### src/rtl/cache_arbiter_pkg.sv
// Shared LC-3b types: memory word, cache line, line offset width.
// Also the arbiter state encoding and a line-alignment helper.
package lc3b_types;

  typedef logic [15:0] lc3b_word;
  typedef logic [127:0] lc3b_line;

  localparam int lc3b_line_offset_width = 4;

  typedef enum logic [1:0] {
    IDLE,
    SERVE_I,
    SERVE_D
  } arb_state_t;

  function automatic lc3b_word line_align(input lc3b_word a);
    return {a[15:lc3b_line_offset_width],
            {lc3b_line_offset_width{1'b0}}};
  endfunction

endpackage

### src/rtl/cache_arbiter_control.sv
// Arbiter FSM: IDLE/SERVE_I/SERVE_D with round-robin last_grant.
// Ports: i_req, d_req, pmem_resp in; grant_i, grant_d, load, serve_i, serve_d out.
module arbiter_control
  import lc3b_types::*;
(
  input  logic clk,
  input  logic rst_n,
  input  logic i_req,
  input  logic d_req,
  input  logic pmem_resp,
  output logic grant_i,
  output logic grant_d,
  output logic load,
  output logic serve_i,
  output logic serve_d
);

  arb_state_t state, next;
  // 1 = D-cache won the most recent grant
  logic last_d;

  always_ff @(posedge clk or negedge rst_n) begin
    if (!rst_n) begin
      state  <= IDLE;
      last_d <= 1'b0;
    end else begin
      state <= next;
      if (load) last_d <= grant_d;
    end
  end

  always_comb begin
    next    = state;
    grant_i = 1'b0;
    grant_d = 1'b0;
    load    = 1'b0;
    unique case (state)
      IDLE: begin
        unique case (1'b1)
          i_req & d_req: begin
            grant_d = ~last_d;
            grant_i = last_d;
          end
          d_req & ~i_req: grant_d = 1'b1;
          i_req & ~d_req: grant_i = 1'b1;
          default: ;
        endcase
        load = i_req | d_req;
        if (grant_i) next = SERVE_I;
        else if (grant_d) next = SERVE_D;
      end
      SERVE_I: begin
        grant_i = 1'b1;
        if (pmem_resp) next = IDLE;
      end
      SERVE_D: begin
        grant_d = 1'b1;
        if (pmem_resp) next = IDLE;
      end
      default: next = IDLE;
    endcase
  end

  assign serve_i = (state == SERVE_I);
  assign serve_d = (state == SERVE_D);

endmodule

### src/rtl/cache_arbiter.sv
// Arbitrates I-cache and D-cache line traffic onto one pmem port.
// Ports: icache_*/dcache_* client sides, pmem_* memory side, clk, rst_n.
module cache_arbiter
  import lc3b_types::*;
(
  input  logic     clk,
  input  logic     rst_n,
  input  logic     icache_pmem_read,
  input  lc3b_word icache_pmem_address,
  output logic     icache_pmem_resp,
  output lc3b_line icache_pmem_rdata,
  input  logic     dcache_pmem_read,
  input  logic     dcache_pmem_write,
  input  lc3b_word dcache_pmem_address,
  input  lc3b_line dcache_pmem_wdata,
  output logic     dcache_pmem_resp,
  output lc3b_line dcache_pmem_rdata,
  output logic     pmem_read,
  output logic     pmem_write,
  output lc3b_word pmem_address,
  output lc3b_line pmem_wdata,
  input  logic     pmem_resp,
  input  lc3b_line pmem_rdata
);

  logic grant_i, grant_d, load;
  logic serve_i, serve_d, done;

  arbiter_control u_ctrl (
    .clk       (clk),
    .rst_n     (rst_n),
    .i_req     (icache_pmem_read),
    .d_req     (dcache_pmem_read | dcache_pmem_write),
    .pmem_resp (pmem_resp),
    .grant_i   (grant_i),
    .grant_d   (grant_d),
    .load      (load),
    .serve_i   (serve_i),
    .serve_d   (serve_d)
  );

  assign done = (serve_i | serve_d) & pmem_resp;

  // Write wins when the D-cache raises read and write together.
  always_ff @(posedge clk or negedge rst_n) begin
    if (!rst_n) begin
      pmem_read    <= 1'b0;
      pmem_write   <= 1'b0;
      pmem_address <= '0;
      pmem_wdata   <= '0;
    end else if (load) begin
      pmem_address <= line_align(grant_d ? dcache_pmem_address
                                         : icache_pmem_address);
      pmem_wdata   <= dcache_pmem_wdata;
      pmem_write   <= grant_d & dcache_pmem_write;
      pmem_read    <= grant_i | (grant_d & ~dcache_pmem_write);
    end else if (done) begin
      pmem_read  <= 1'b0;
      pmem_write <= 1'b0;
    end
  end

  assign icache_pmem_resp  = serve_i & pmem_resp;
  assign dcache_pmem_resp  = serve_d & pmem_resp;
  assign icache_pmem_rdata = icache_pmem_resp ? pmem_rdata : '0;
  assign dcache_pmem_rdata = dcache_pmem_resp ? pmem_rdata : '0;

endmodule

### config.mk
export PLATFORM = asap7
export DESIGN_NAME = cache_arbiter
export DESIGN_NICKNAME = d
export VERILOG_FILES = /design/src/rtl/cache_arbiter_pkg.sv /design/src/rtl/cache_arbiter_control.sv /design/src/rtl/cache_arbiter.sv
export SDC_FILE = /design/constraint.sdc
export NUM_CORES = 1
export LEC_CHECK = 0
export BUFFER_PORTS_ARGS = -buffer_cell BUFx3_ASAP7_75t_R
export CORE_AREA = 2.5 2.5 21.6 21.8
export CORNER = BC
export DETAILED_ROUTE_END_ITERATION = 12
export DIE_AREA = 0 0 24.1 24.3
export GPL_TIMING_DRIVEN = 0
export PLACE_DENSITY = 0.67
export SETUP_SLACK_MARGIN = 40.0
export SLEW_MARGIN = 20
export SYNTH_ARGS = -nofsm -noshare
export SYNTH_HDL_FRONTEND = slang
export SYNTH_HIERARCHICAL = 1
export SYNTH_MINIMUM_KEEP_SIZE = 0
export SYNTH_SLANG_ARGS = --single-unit
export TNS_END_PERCENT = 5
### constraint.sdc
# times in ps, capacitances in fF
create_clock -name clk -period 225 [get_ports clk]
set_input_delay 33.75 -clock clk [delete_from_list [all_inputs] [get_ports clk]]
set_output_delay 33.75 -clock clk [all_outputs]
set_load 2 [all_outputs]
==> impl_metrics.py, run 1 <==
metrics = {
    "route": {
        "wl_per_cell_um": 3.22,
        "vias": 14100,
        "wl_m3_mm": 2.70,
        "via_per_inst": 6.56,
        "m2_length_mm": 1.81,
        "wirelength_mm": 6.92,
        "ant_nets": 0,
        "dr_wl_m4_mm": 1.42,
        "drt-pass1-iter-count": 4,
        "drt_iter0_drc": 287,
        "remaining_drc_errors": 0,
    },
    "synthesis": {
        "synthAdderAreaFrac_pct": 0,
        "synth_area_um2": 122,
        "synth_xor_area_share_pct": 0,
        "synth.yosys.seq_area_share_pct": 45.1,
        "synth_comb_area_leader": "simple AND/OR/NAND/NOR gates",
        "synth_cell_types": 23,
        "synth_area_leaders": "DFFASRHQNx1 45%, AND3x1 18%, AND2x2 9.6%, AO21x1 9.4%, INVx1 5.7%",
        "synth-simple-area-share_pct": 29.4,
        "syn_avg_cell_area_um2": 0.125,
        "synth_largest_area_cell": "DFFASRHQNx1",
        "synth_warnings": 33,
        "synth_compound_area_share_pct": 12.5,
        "ys_seq_elements": 145,
        "synth_cells": 975,
        "yosysTopAreaCellShare_pct": 45.1,
    },
    "clock_network": {
        "clock_latency_ps": 62,
        "clkSinkCount": 145,
        "clk_pin_slew_worst_paths_ps": 15,
        "cts_buffers": 17,
        "cts_tree": "built",
        "htree_levels": 4,
        "cts_root_buf": "BUFx4",
        "clk_path_buf_depth": 2,
    },
    "sta": {
        "rsz0062_at_grt": "yes",
        "max_freq_mhz": 3900,
        "setup_viol": 304,
        "post-route-period-util_pct": 114,
        "worst_slew_pin_slew_ps": 77.2,
        "slew_headroom_pct": 75.9,
        "maxSlewViolCount": 0,
        "fin_setup_tns_ps": -6310,
        "setup_ws_ps": -31.1,
        "hold_violations": 0,
        "min_period_ps": 256,
        "fin_worst_skew_ps": 4.42,
    },
    "placement": {
        "placed_cell_area_um2": 193,
        "routabilityCongestion": 0.713,
        "port_buffers": 685,
        "place_hpwl_mm": 5.81,
        "place_inst": 1949,
    },
    "layout": {
        "syn2layout_area_growth_pct": 84.6,
        "fin_cells": 2150,
        "final_area_um2": 225,
        "mostFrequentLayoutCell": "BUFx3",
        "final_util_pct": 62.4,
        "final_cell_mix": "698 x BUFx3, 256 x AND3x1, 186 x BUFx2",
        "final_nets": 2291,
        "drive_above_1_share_pct": 56.7,
        "diodes": 0,
        "fill_cells": 1821,
    },
    "pwr": {
        "power_per_cell_area_nw_per_um2": 37900,
        "peakVddDrop_uv": 10900,
        "p_leak_nw": 148,
        "total_power_mw": 8.52,
    },
    "run_status": {
        "violations": "setup timing",
        "status": "finished with violations",
    },
    "worst_setup_path": {
        "worst-path-max-fanout": 10,
        "arrival_ps": 222,
        "crit_path_end_kind": "primary output",
        "critPathKind": "reg2out",
        "start_kind": "flip-flop",
        "required_ps": 191,
    },
    "floorplanning": {
        "core_um2": 360,
        "die_y_um": 24.3,
        "die_w_um": 24.1,
        "ios": 698,
        "initial_core_util_pct": 33.8,
        "die_area_um2": 586,
        "rows": 70,
    },
    "min_path": {
        "holdCritPathClass": "in2reg",
    },
    "grt": {
        "grt_pass1_wl_mm": 9.37,
        "grt.overflow.total": 0,
        "grt_pass1_vias": 13400,
        "grt_max_degree": 46,
        "grt_usage_pct": 13.5,
    },
    "flow_run": {
        "cap_violations": 0,
    },
}
## through the flow
| stage | setup WS [ps] | hold slack [ps] |
|---|---|---|
| floorplan | 40.1 | 16.8 |
| global placement | 14.8 | 39.1 |
| detailed placement | 13.8 | 39.6 |
| CTS | -33.0 | 2.46 |
| global route | -37.8 | 0.212 |
| finish | -31.1 | 3.57 |
## path summary, 6_finish.rpt
check / cells past startpoint / slack, ps / start / end
max: 7 / -31 / u_ctrl/state[0] / icache_pmem_rdata[29]
min: 4 / 4 / dcache_pmem_wdata[96] / pmem_wdata[96]
min in group asynchronous: 4 / 9 / rst_n / pmem_wdata[65]
max reg2reg: 10 / -3 / u_ctrl/state[0] / pmem_wdata[70]
min reg2reg: 1 / 39 / pmem_address[9] / pmem_address[9]
max in group asynchronous: 6 / 135 / rst_n / pmem_read
## registers in the layout (all words and copies together) (netlist names)
| register | count |
|---|---|
| u_ctrl/state | 2 |
| u_ctrl/last_d | 1 |
| pmem_write | 1 |
| pmem_address | 12 |
| pmem_read | 1 |
| pmem_wdata | 128 |
## final cells by class
| class | instances | area [um2] | area share [%] |
|---|---|---|---|
| Tie cell | 149 | 6.52 | 2.90 |
| Sequential cell | 145 | 55.0 | 24.4 |
| Inverter | 160 | 7.17 | 3.19 |
| Buffer | 94 | 15.2 | 6.76 |
| Clock buffer | 21 | 3.92 | 1.74 |
| Clock inverter | 11 | 1.15 | 0.512 |
| Timing Repair Buffer | 857 | 73.7 | 32.8 |
| Tap cell | 140 | 4.08 | 1.82 |
| Multi-Input combinational cell | 573 | 58.2 | 25.9 |
## report_power, final
group          internal [mW]  switching (mW)  leakage, nW
combinational           3.12            2.60          126
sequential              1.71           0.173         16.8
clock                  0.510           0.409         4.37
total                   5.34            3.18          148
## what timing repair did
action / 4_1_cts / 5_1_grt
endpoints found under the setup margin: 399 / 400
gates cloned: 1 / 1
hold buffers: 160 / 0
hold endpoints to repair: 164 / 0
setup buffers: 4 / 3
gates resized for setup: 246 / 24
pin swaps: 147 / 139
## worst max-delay path: stages, from the launching register on
cell	delay, ps
DFFASRHQNx1	43
BUFx3	17
INVx3	5
AND2x4	16
BUFx12f	16
BUFx12f	16
AND3x1	22
BUFx3	16
## logic make-up (layout without fill, tap and decap cells)
family                 Yosys count  after routing
AO/OA/AOI/OAI                  164            164
buffers and inverters          254           1143
flip-flops                     145            145
other                            3            149
AND/OR/NAND/NOR                409            409
## metal layers
metal / global-route usage, % / share of wire [%] / vias up
M1: - / - / 5012
M2: 21.4 / 26 / 7198
M3: 23.1 / 39 / 1425
M4: 13.0 / 21 / 432
M5: 10.8 / 14 / 22
M6: 0.0821 / 0.13 / 8
M7: 0 / 0.014 / -
## synth_stat cells
cell type and count:
OR2x2 1, OA21x2 4, OA211x2 13, INVx1 158, AND3x1 256, AO32x1 2, NAND2x1 14, DFFASRHQNx1 145
TIEHIx1 2, OAI21x1 1, BUFx3 10, BUFx6f 17, AO21x1 131, TIELOx1 1, AND2x2 134, BUFx12f 1
INVx3 2, NOR2x1 3, BUFx2 63, AND2x4 1, AO22x1 1, AOI21x1 12, BUFx4f 3
Power figures use the tool's default switching activity.
==> run 2: changes to the inputs <==
--- a/config.mk
+++ b/config.mk
@@ -11,7 +11,7 @@
 export DETAILED_ROUTE_END_ITERATION = 12
 export DIE_AREA = 0 0 24.1 24.3
 export GPL_TIMING_DRIVEN = 0
-export PLACE_DENSITY = 0.67
+export PLACE_DENSITY = 0.68
 export SETUP_SLACK_MARGIN = 40.0
 export SLEW_MARGIN = 20
 export SYNTH_ARGS = -nofsm -noshare
==> run 2 against run 1 <==
Compared with the run above: the run still ends with setup timing unresolved; fmax shrank 0.57%; wire length decreased by 1.9%; largest power group unchanged; sequential share of layout area increased by 0.94 points; register-to-register slack worse by 2 ps; clock power is 6.1% higher; sequential power about the same; clock-buffer cell count increased by 5; cell count grew 0.23%; total power decreased by 5.5%; non-clock buffer count is 5 higher; clock skew is 0.57 ps lower.
==> impl_metrics.py, run 2 (synthesis gave the netlist of run 1 again) <==
metrics = {
    "route": {
        "m2_length_mm": 1.79,
        "via_per_inst": 6.53,
        "ant_nets": 0,
        "drt-pass1-iter-count": 4,
        "wirelength_mm": 6.78,
        "wl_per_cell_um": 3.15,
        "drt_iter0_drc": 325,
        "remaining_drc_errors": 0,
        "vias": 14100,
        "wl_m3_mm": 2.70,
        "dr_wl_m4_mm": 1.41,
    },
    "grt": {
        "grt_max_degree": 61,
        "grt_usage_pct": 13.3,
        "grt_pass1_wl_mm": 9.20,
        "grt_pass1_vias": 13300,
        "grt.overflow.total": 0,
    },
    "layout": {
        "reg_top3": "pmem_wdata: 128 flops, pmem_address: 12 flops, u_ctrl/state: 2 flops",
        "top_register": "pmem_wdata",
        "fill_cells": 1830,
        "final_cell_mix": "699 x BUFx3, 256 x AND3x1, 196 x BUFx2",
        "largest_reg_flops": 128,
        "mostFrequentLayoutCell": "BUFx3",
        "syn2layout_area_growth_pct": 77.8,
        "drive_above_1_share_pct": 56.8,
        "final_util_pct": 60.1,
        "diodes": 0,
        "final_nets": 2296,
    },
    "placement": {
        "port_buffers": 685,
        "place_hpwl_mm": 5.74,
        "routabilityCongestion": 0.705,
    },
    "worst_setup_path": {
        "slowest_stage": "DFFASRHQNx1",
        "start_kind": "flip-flop",
        "reg2reg_depth": 10,
        "cp_cell_sequence": "BUFx3 > AND2x4 > BUFx12f > BUFx4f > AND3x1 > BUFx3",
        "critPathKind": "reg2out",
        "worstReg2RegEnd": "pmem_wdata[75]",
        "arrival_ps": 224,
        "ff2ff_setup_slack_ps": -6,
        "path_common_cell": "BUFx3",
        "crit_path_max_incr_delay_ps": 47,
        "crit_path_end_kind": "primary output",
        "worst-path-max-fanout": 7,
        "r2r_start": "u_ctrl/state[0]",
        "setup.worst_path.start": "u_ctrl/state[1]",
        "crit_end": "icache_pmem_rdata[19]",
        "required_ps": 191,
    },
    "clock_network": {
        "clk_path_buf_depth": 2,
        "cts_root_buf": "BUFx4",
        "clk_pin_slew_worst_paths_ps": 12,
        "cts_tree": "built",
        "clkSinkCount": 145,
        "clock_latency_ps": 62,
        "cts_buffers": 17,
        "htree_levels": 4,
    },
    "min_path": {
        "holdCritPathClass": "in2reg",
    },
    "floorplanning": {
        "ios": 698,
        "die_w_um": 24.1,
        "die_area_um2": 586,
        "initial_core_util_pct": 33.8,
        "die_y_um": 24.3,
        "rows": 70,
        "core_um2": 360,
    },
    "sta": {
        "max_freq_mhz": 3880,
        "post-route-period-util_pct": 114,
        "rsz0062_at_grt": "yes",
        "hold_violations": 0,
        "slew_headroom_pct": 72.6,
        "min_period_ps": 258,
        "fin_worst_skew_ps": 3.85,
        "fin_setup_tns_ps": -7266,
        "maxSlewViolCount": 0,
        "whs_ps": 3.12,
        "setup_viol": 340,
        "worst_slew_pin_slew_ps": 87.8,
        "setup_ws_ps": -32.6,
    },
    "pwr": {
        "p_comb_share_pct": 64.5,
        "power_frac_clock_pct": 12.1,
        "p_int_mw": 5.05,
        "peakVddDrop_uv": 10200,
        "p_leak_nw": 136,
        "total_power_mw": 8.05,
        "switching_share_pct": 37.3,
        "pwr-share-seq_pct": 23.4,
        "p_switching_mw": 3.00,
        "power_per_cell_area_nw_per_um2": 37200,
    },
    "flow_run": {
        "cap_violations": 0,
    },
    "run_status": {
        "violations": "setup timing",
        "status": "finished with violations",
    },
}
==> run 2: repair_timing <==
| action | CTS | global route |
|---|---|---|
| setup buffers | 7 | 0 |
| endpoints found under the setup margin | 399 | 400 |
| pin swaps | 31 | 42 |
| resized for setup | 110 | 17 |
| hold buffers | 161 | 1 |
| gates cloned | 2 | 4 |
| hold endpoints to repair | 191 | 1 |
==> run 2: routing by layer <==
| layer | part of all wire (%) | GRT usage (%) |
|---|---|---|
| M7 | 0 | 0 |
| M6 | 0.029 | 0.0410 |
| M5 | 13 | 9.83 |
| M4 | 21 | 12.8 |
| M3 | 40 | 23.0 |
| M2 | 26 | 21.2 |
==> run 2: power by group through the flow <==
stage,Clock [mW],Combinational (mW),Sequential [mW]
2_1_floorplan,0,2.90,1.90
3_3_place_gp,0,4.63,1.91
3_5_place_dp,0,4.65,1.92
4_1_cts,0.985,5.13,1.89
5_1_grt,1.02,5.39,1.91
6_report,0.975,5.19,1.88
==> run 2: worst min-delay path by stage <==
stage | startpoint | end | cells after the start
4_1_cts | icache_pmem_read | u_ctrl/last_d | 4
3_3_place_gp | pmem_address[7] | pmem_address[7] | 1
3_5_place_dp | pmem_address[7] | pmem_address[7] | 1
5_1_grt | icache_pmem_read | u_ctrl/last_d | 4
2_1_floorplan | rst_n | pmem_address[10] | 0
6_report | icache_pmem_read | u_ctrl/last_d | 4
==> run 2: final cells by class <==
class                      count  area (um2)  area share, %
multi-input combinational    573        51.6           23.8
clock buffer                  26        4.71           2.17
inverter                     160        7.10           3.28
tie                          149        6.52           3.01
clock inverter                 6       0.525          0.242
tap                          140        4.08           1.89
timing repair buffer         862        74.2           34.3
sequential                   145        55.0           25.4
buffer                        94        12.9           5.94
==> run 2: stage by stage <==
| stage | worst slack, ps | std cells | instance area [um2] |
|---|---|---|---|
| final | -32.6 | 2155 | 217 |
| after global placement | 16.0 | 1946 | 192 |
| after CTS | -30.4 | 2150 | 215 |
| after detailed placement | 14.3 | 1948 | 193 |
| after floorplan | 40.1 | 1121 | 128 |
| after global routing | -39.7 | 2155 | 217 |
==> run 2: worst max-delay path: cells and delay by family, from the launching register on <==
family | cells | cell delay [ps]
buffers and inverters | 4 | 67
flip-flops | 1 | 47
AND/OR/NAND/NOR | 2 | 37
==> run 3: changes to the inputs <==
--- a/config.mk
+++ b/config.mk
@@ -6,12 +6,14 @@
 export NUM_CORES = 1
 export LEC_CHECK = 0
 export BUFFER_PORTS_ARGS = -buffer_cell BUFx3_ASAP7_75t_R
-export CORE_AREA = 2.5 2.5 21.6 21.8
+export CELL_PAD_IN_SITES_DETAIL_PLACEMENT = 0
+export CELL_PAD_IN_SITES_GLOBAL_PLACEMENT = 1
+export CORE_AREA = 2.5 2.5 18.8 27.1
 export CORNER = BC
 export DETAILED_ROUTE_END_ITERATION = 12
-export DIE_AREA = 0 0 24.1 24.3
+export DIE_AREA = 0 0 21.3 29.6
 export GPL_TIMING_DRIVEN = 0
-export PLACE_DENSITY = 0.68
+export PLACE_DENSITY = 0.84
 export SETUP_SLACK_MARGIN = 40.0
 export SLEW_MARGIN = 20
 export SYNTH_ARGS = -nofsm -noshare
==> constraint.sdc (replaced) <==
# times in ps, capacitances in fF
create_clock -name clk -period 296 [get_ports clk]
set_input_delay 44.4 -clock clk [delete_from_list [all_inputs] [get_ports clk]]
set_output_delay 44.4 -clock clk [all_outputs]
set_load 2 [all_outputs]
==> run 3 against run 2 <==
Compared with the run above: the flow now finishes without violations; clock-buffer cell count shrank 2; cell count decreased by 5.9%; wire length decreased by 3.7%; first-iteration DRC count is 4.9% lower; critical path depth is the same; die area rose by 7.7%; sequential share of layout area up 1.4 points; setup slack better by 72 ps; combinational power fell by 29%; clock skew down 1.2 ps; flip-flop and latch count did not move; total power is 24% lower.
==> impl_metrics.py, run 3 (synthesis gave the netlist of run 1 again) <==
metrics = {
    "worst_setup_path": {
        "crit_path_end_kind": "primary output",
        "worst-path-max-fanout": 10,
        "required_ps": 252,
        "setup.worst_path.start": "u_ctrl/state[0]",
        "ff2ff_setup_slack_ps": 68,
        "arrival_ps": 212,
        "critPathKind": "reg2out",
        "worstReg2RegEnd": "pmem_address[6]",
        "start_kind": "flip-flop",
        "r2r_start": "u_ctrl/state[0]",
        "reg2reg_depth": 9,
    },
    "layout": {
        "fin_cells": 2027,
        "syn2layout_area_growth_pct": 68.2,
        "final_cell_mix": "701 x BUFx3, 255 x AND3x1, 158 x INVx1",
        "mostFrequentLayoutCell": "BUFx3",
        "top_register": "pmem_wdata",
        "drive_above_1_share_pct": 52.8,
        "largest_reg_flops": 128,
        "diodes": 0,
        "reg_top3": "pmem_wdata: 128 flops, pmem_address: 12 flops, u_ctrl/state: 2 flops",
        "final_nets": 2129,
    },
    "clock_network": {
        "clk_pin_slew_worst_paths_ps": 9,
        "htree_levels": 4,
        "cts_buffers": 17,
        "cts_tree": "built",
        "cts_root_buf": "BUFx8",
        "clock_latency_ps": 56,
        "clk_path_buf_depth": 2,
        "clkSinkCount": 145,
    },
    "route": {
        "via_per_inst": 6.35,
        "dr_wl_m4_mm": 1.65,
        "wl_m3_mm": 2.42,
        "ant_nets": 0,
        "vias": 12900,
        "m2_length_mm": 1.73,
        "drt_iter0_drc": 309,
        "wl_per_cell_um": 3.22,
        "wirelength_mm": 6.53,
        "drt-pass1-iter-count": 4,
        "remaining_drc_errors": 0,
    },
    "sta": {
        "hold_violations": 0,
        "rsz0062_at_grt": "yes",
        "fin_worst_skew_ps": 2.66,
        "maxSlewViolCount": 0,
        "post-route-period-util_pct": 86.5,
        "min_period_ps": 256,
        "fin_setup_tns_ps": 0,
        "max_freq_mhz": 3900,
        "worst_slew_pin_slew_ps": 99.4,
        "slew_headroom_pct": 68.9,
        "setup_viol": 0,
    },
    "floorplanning": {
        "die_area_um2": 630,
        "rows": 90,
        "die_w_um": 21.3,
        "core_um2": 395,
        "ios": 698,
        "initial_core_util_pct": 30.8,
        "die_y_um": 29.6,
    },
    "pwr": {
        "p_leak_nw": 127,
        "peakVddDrop_uv": 17200,
        "power_per_cell_area_nw_per_um2": 29900,
    },
    "placement": {
        "port_buffers": 685,
        "routabilityCongestion": 0.631,
        "place_hpwl_mm": 5.70,
        "place_inst": 1986,
    },
    "grt": {
        "grt_max_degree": 146,
        "grt_pass1_wl_mm": 8.81,
        "grt.overflow.total": 0,
        "grt_usage_pct": 11.9,
        "grt_pass1_vias": 12200,
    },
    "min_path": {
        "whs_endpoint": "pmem_write",
        "whs_path_depth": 2,
        "holdCritPathClass": "in2reg",
        "hold_start": "dcache_pmem_write",
    },
    "flow_run": {
        "cap_violations": 0,
    },
    "run_status": {
        "status": "complete, no violations",
    },
}
run 3: metal layers:
| layer | global-route usage, % | vias to the layer above |
|---|---|---|
| M6 | 0 | 0 |
| M7 | 0 | - |
| M1 | - | 4687 |
| M4 | 14.6 | 294 |
| M3 | 19.2 | 1282 |
| M5 | 7.61 | 10 |
| M2 | 18.7 | 6591 |
run 3: worst max-delay path by stage:
stage | slack (ps) | cells past startpoint | end
4_1_cts | 39 | 6 | dcache_pmem_rdata[61]
6_report | 40 | 6 | icache_pmem_rdata[98]
5_1_grt | 36 | 6 | icache_pmem_rdata[74]
2_1_floorplan | 94 | 5 | dcache_pmem_rdata[102]
3_5_place_dp | 61 | 6 | dcache_pmem_rdata[98]
3_3_place_gp | 60 | 6 | dcache_pmem_rdata[98]
run 3: what timing repair did:
item                       CTS  global route
hold buffers                 0             1
cloned                       0             1
hold endpoints to repair     0            18
setup endpoints to repair  248           231
resized for setup           62            25
setup buffers                4             2
run 3: final cells by class:
class / instances / area [um2]
clock inverter: 7 / 0.889
sequential: 145 / 55.0
tap: 180 / 5.25
inverter: 160 / 7.06
fill: 2180 / 190
timing repair buffer: 695 / 61.3
tie: 149 / 6.52
buffer: 94 / 10.8
clock buffer: 24 / 6.82
multi-input combinational: 573 / 51.3
run 3: power breakdown:
group	leakage (nW)	switching, mW	internal (mW)
registers	16.8	0.128	1.30
logic	103	1.78	1.90
clock network	7.35	0.346	0.674
run 3: metrics by stage:
stage	power, mW	cell area (um2)	setup slack, ps	util, %	hold slack, ps
CTS	6.11	203	38.9	51.4	0.261
detailed placement	4.98	193	60.6	49.0	39.4
finish	6.13	205	39.9	51.9	2.24
floorplan	3.63	128	94.3	-	27.5
global placement	4.97	193	59.7	49.0	39.2
global route	6.34	205	35.6	51.9	0.134
run 3: critical path, cell delays in order, from the launching register on:
cell and delay (ps):
DFFASRHQNx1 52, INVx3 10, AND2x4 18, BUFx12f 16
BUFx6f 17, AND3x1 21, BUFx3 16
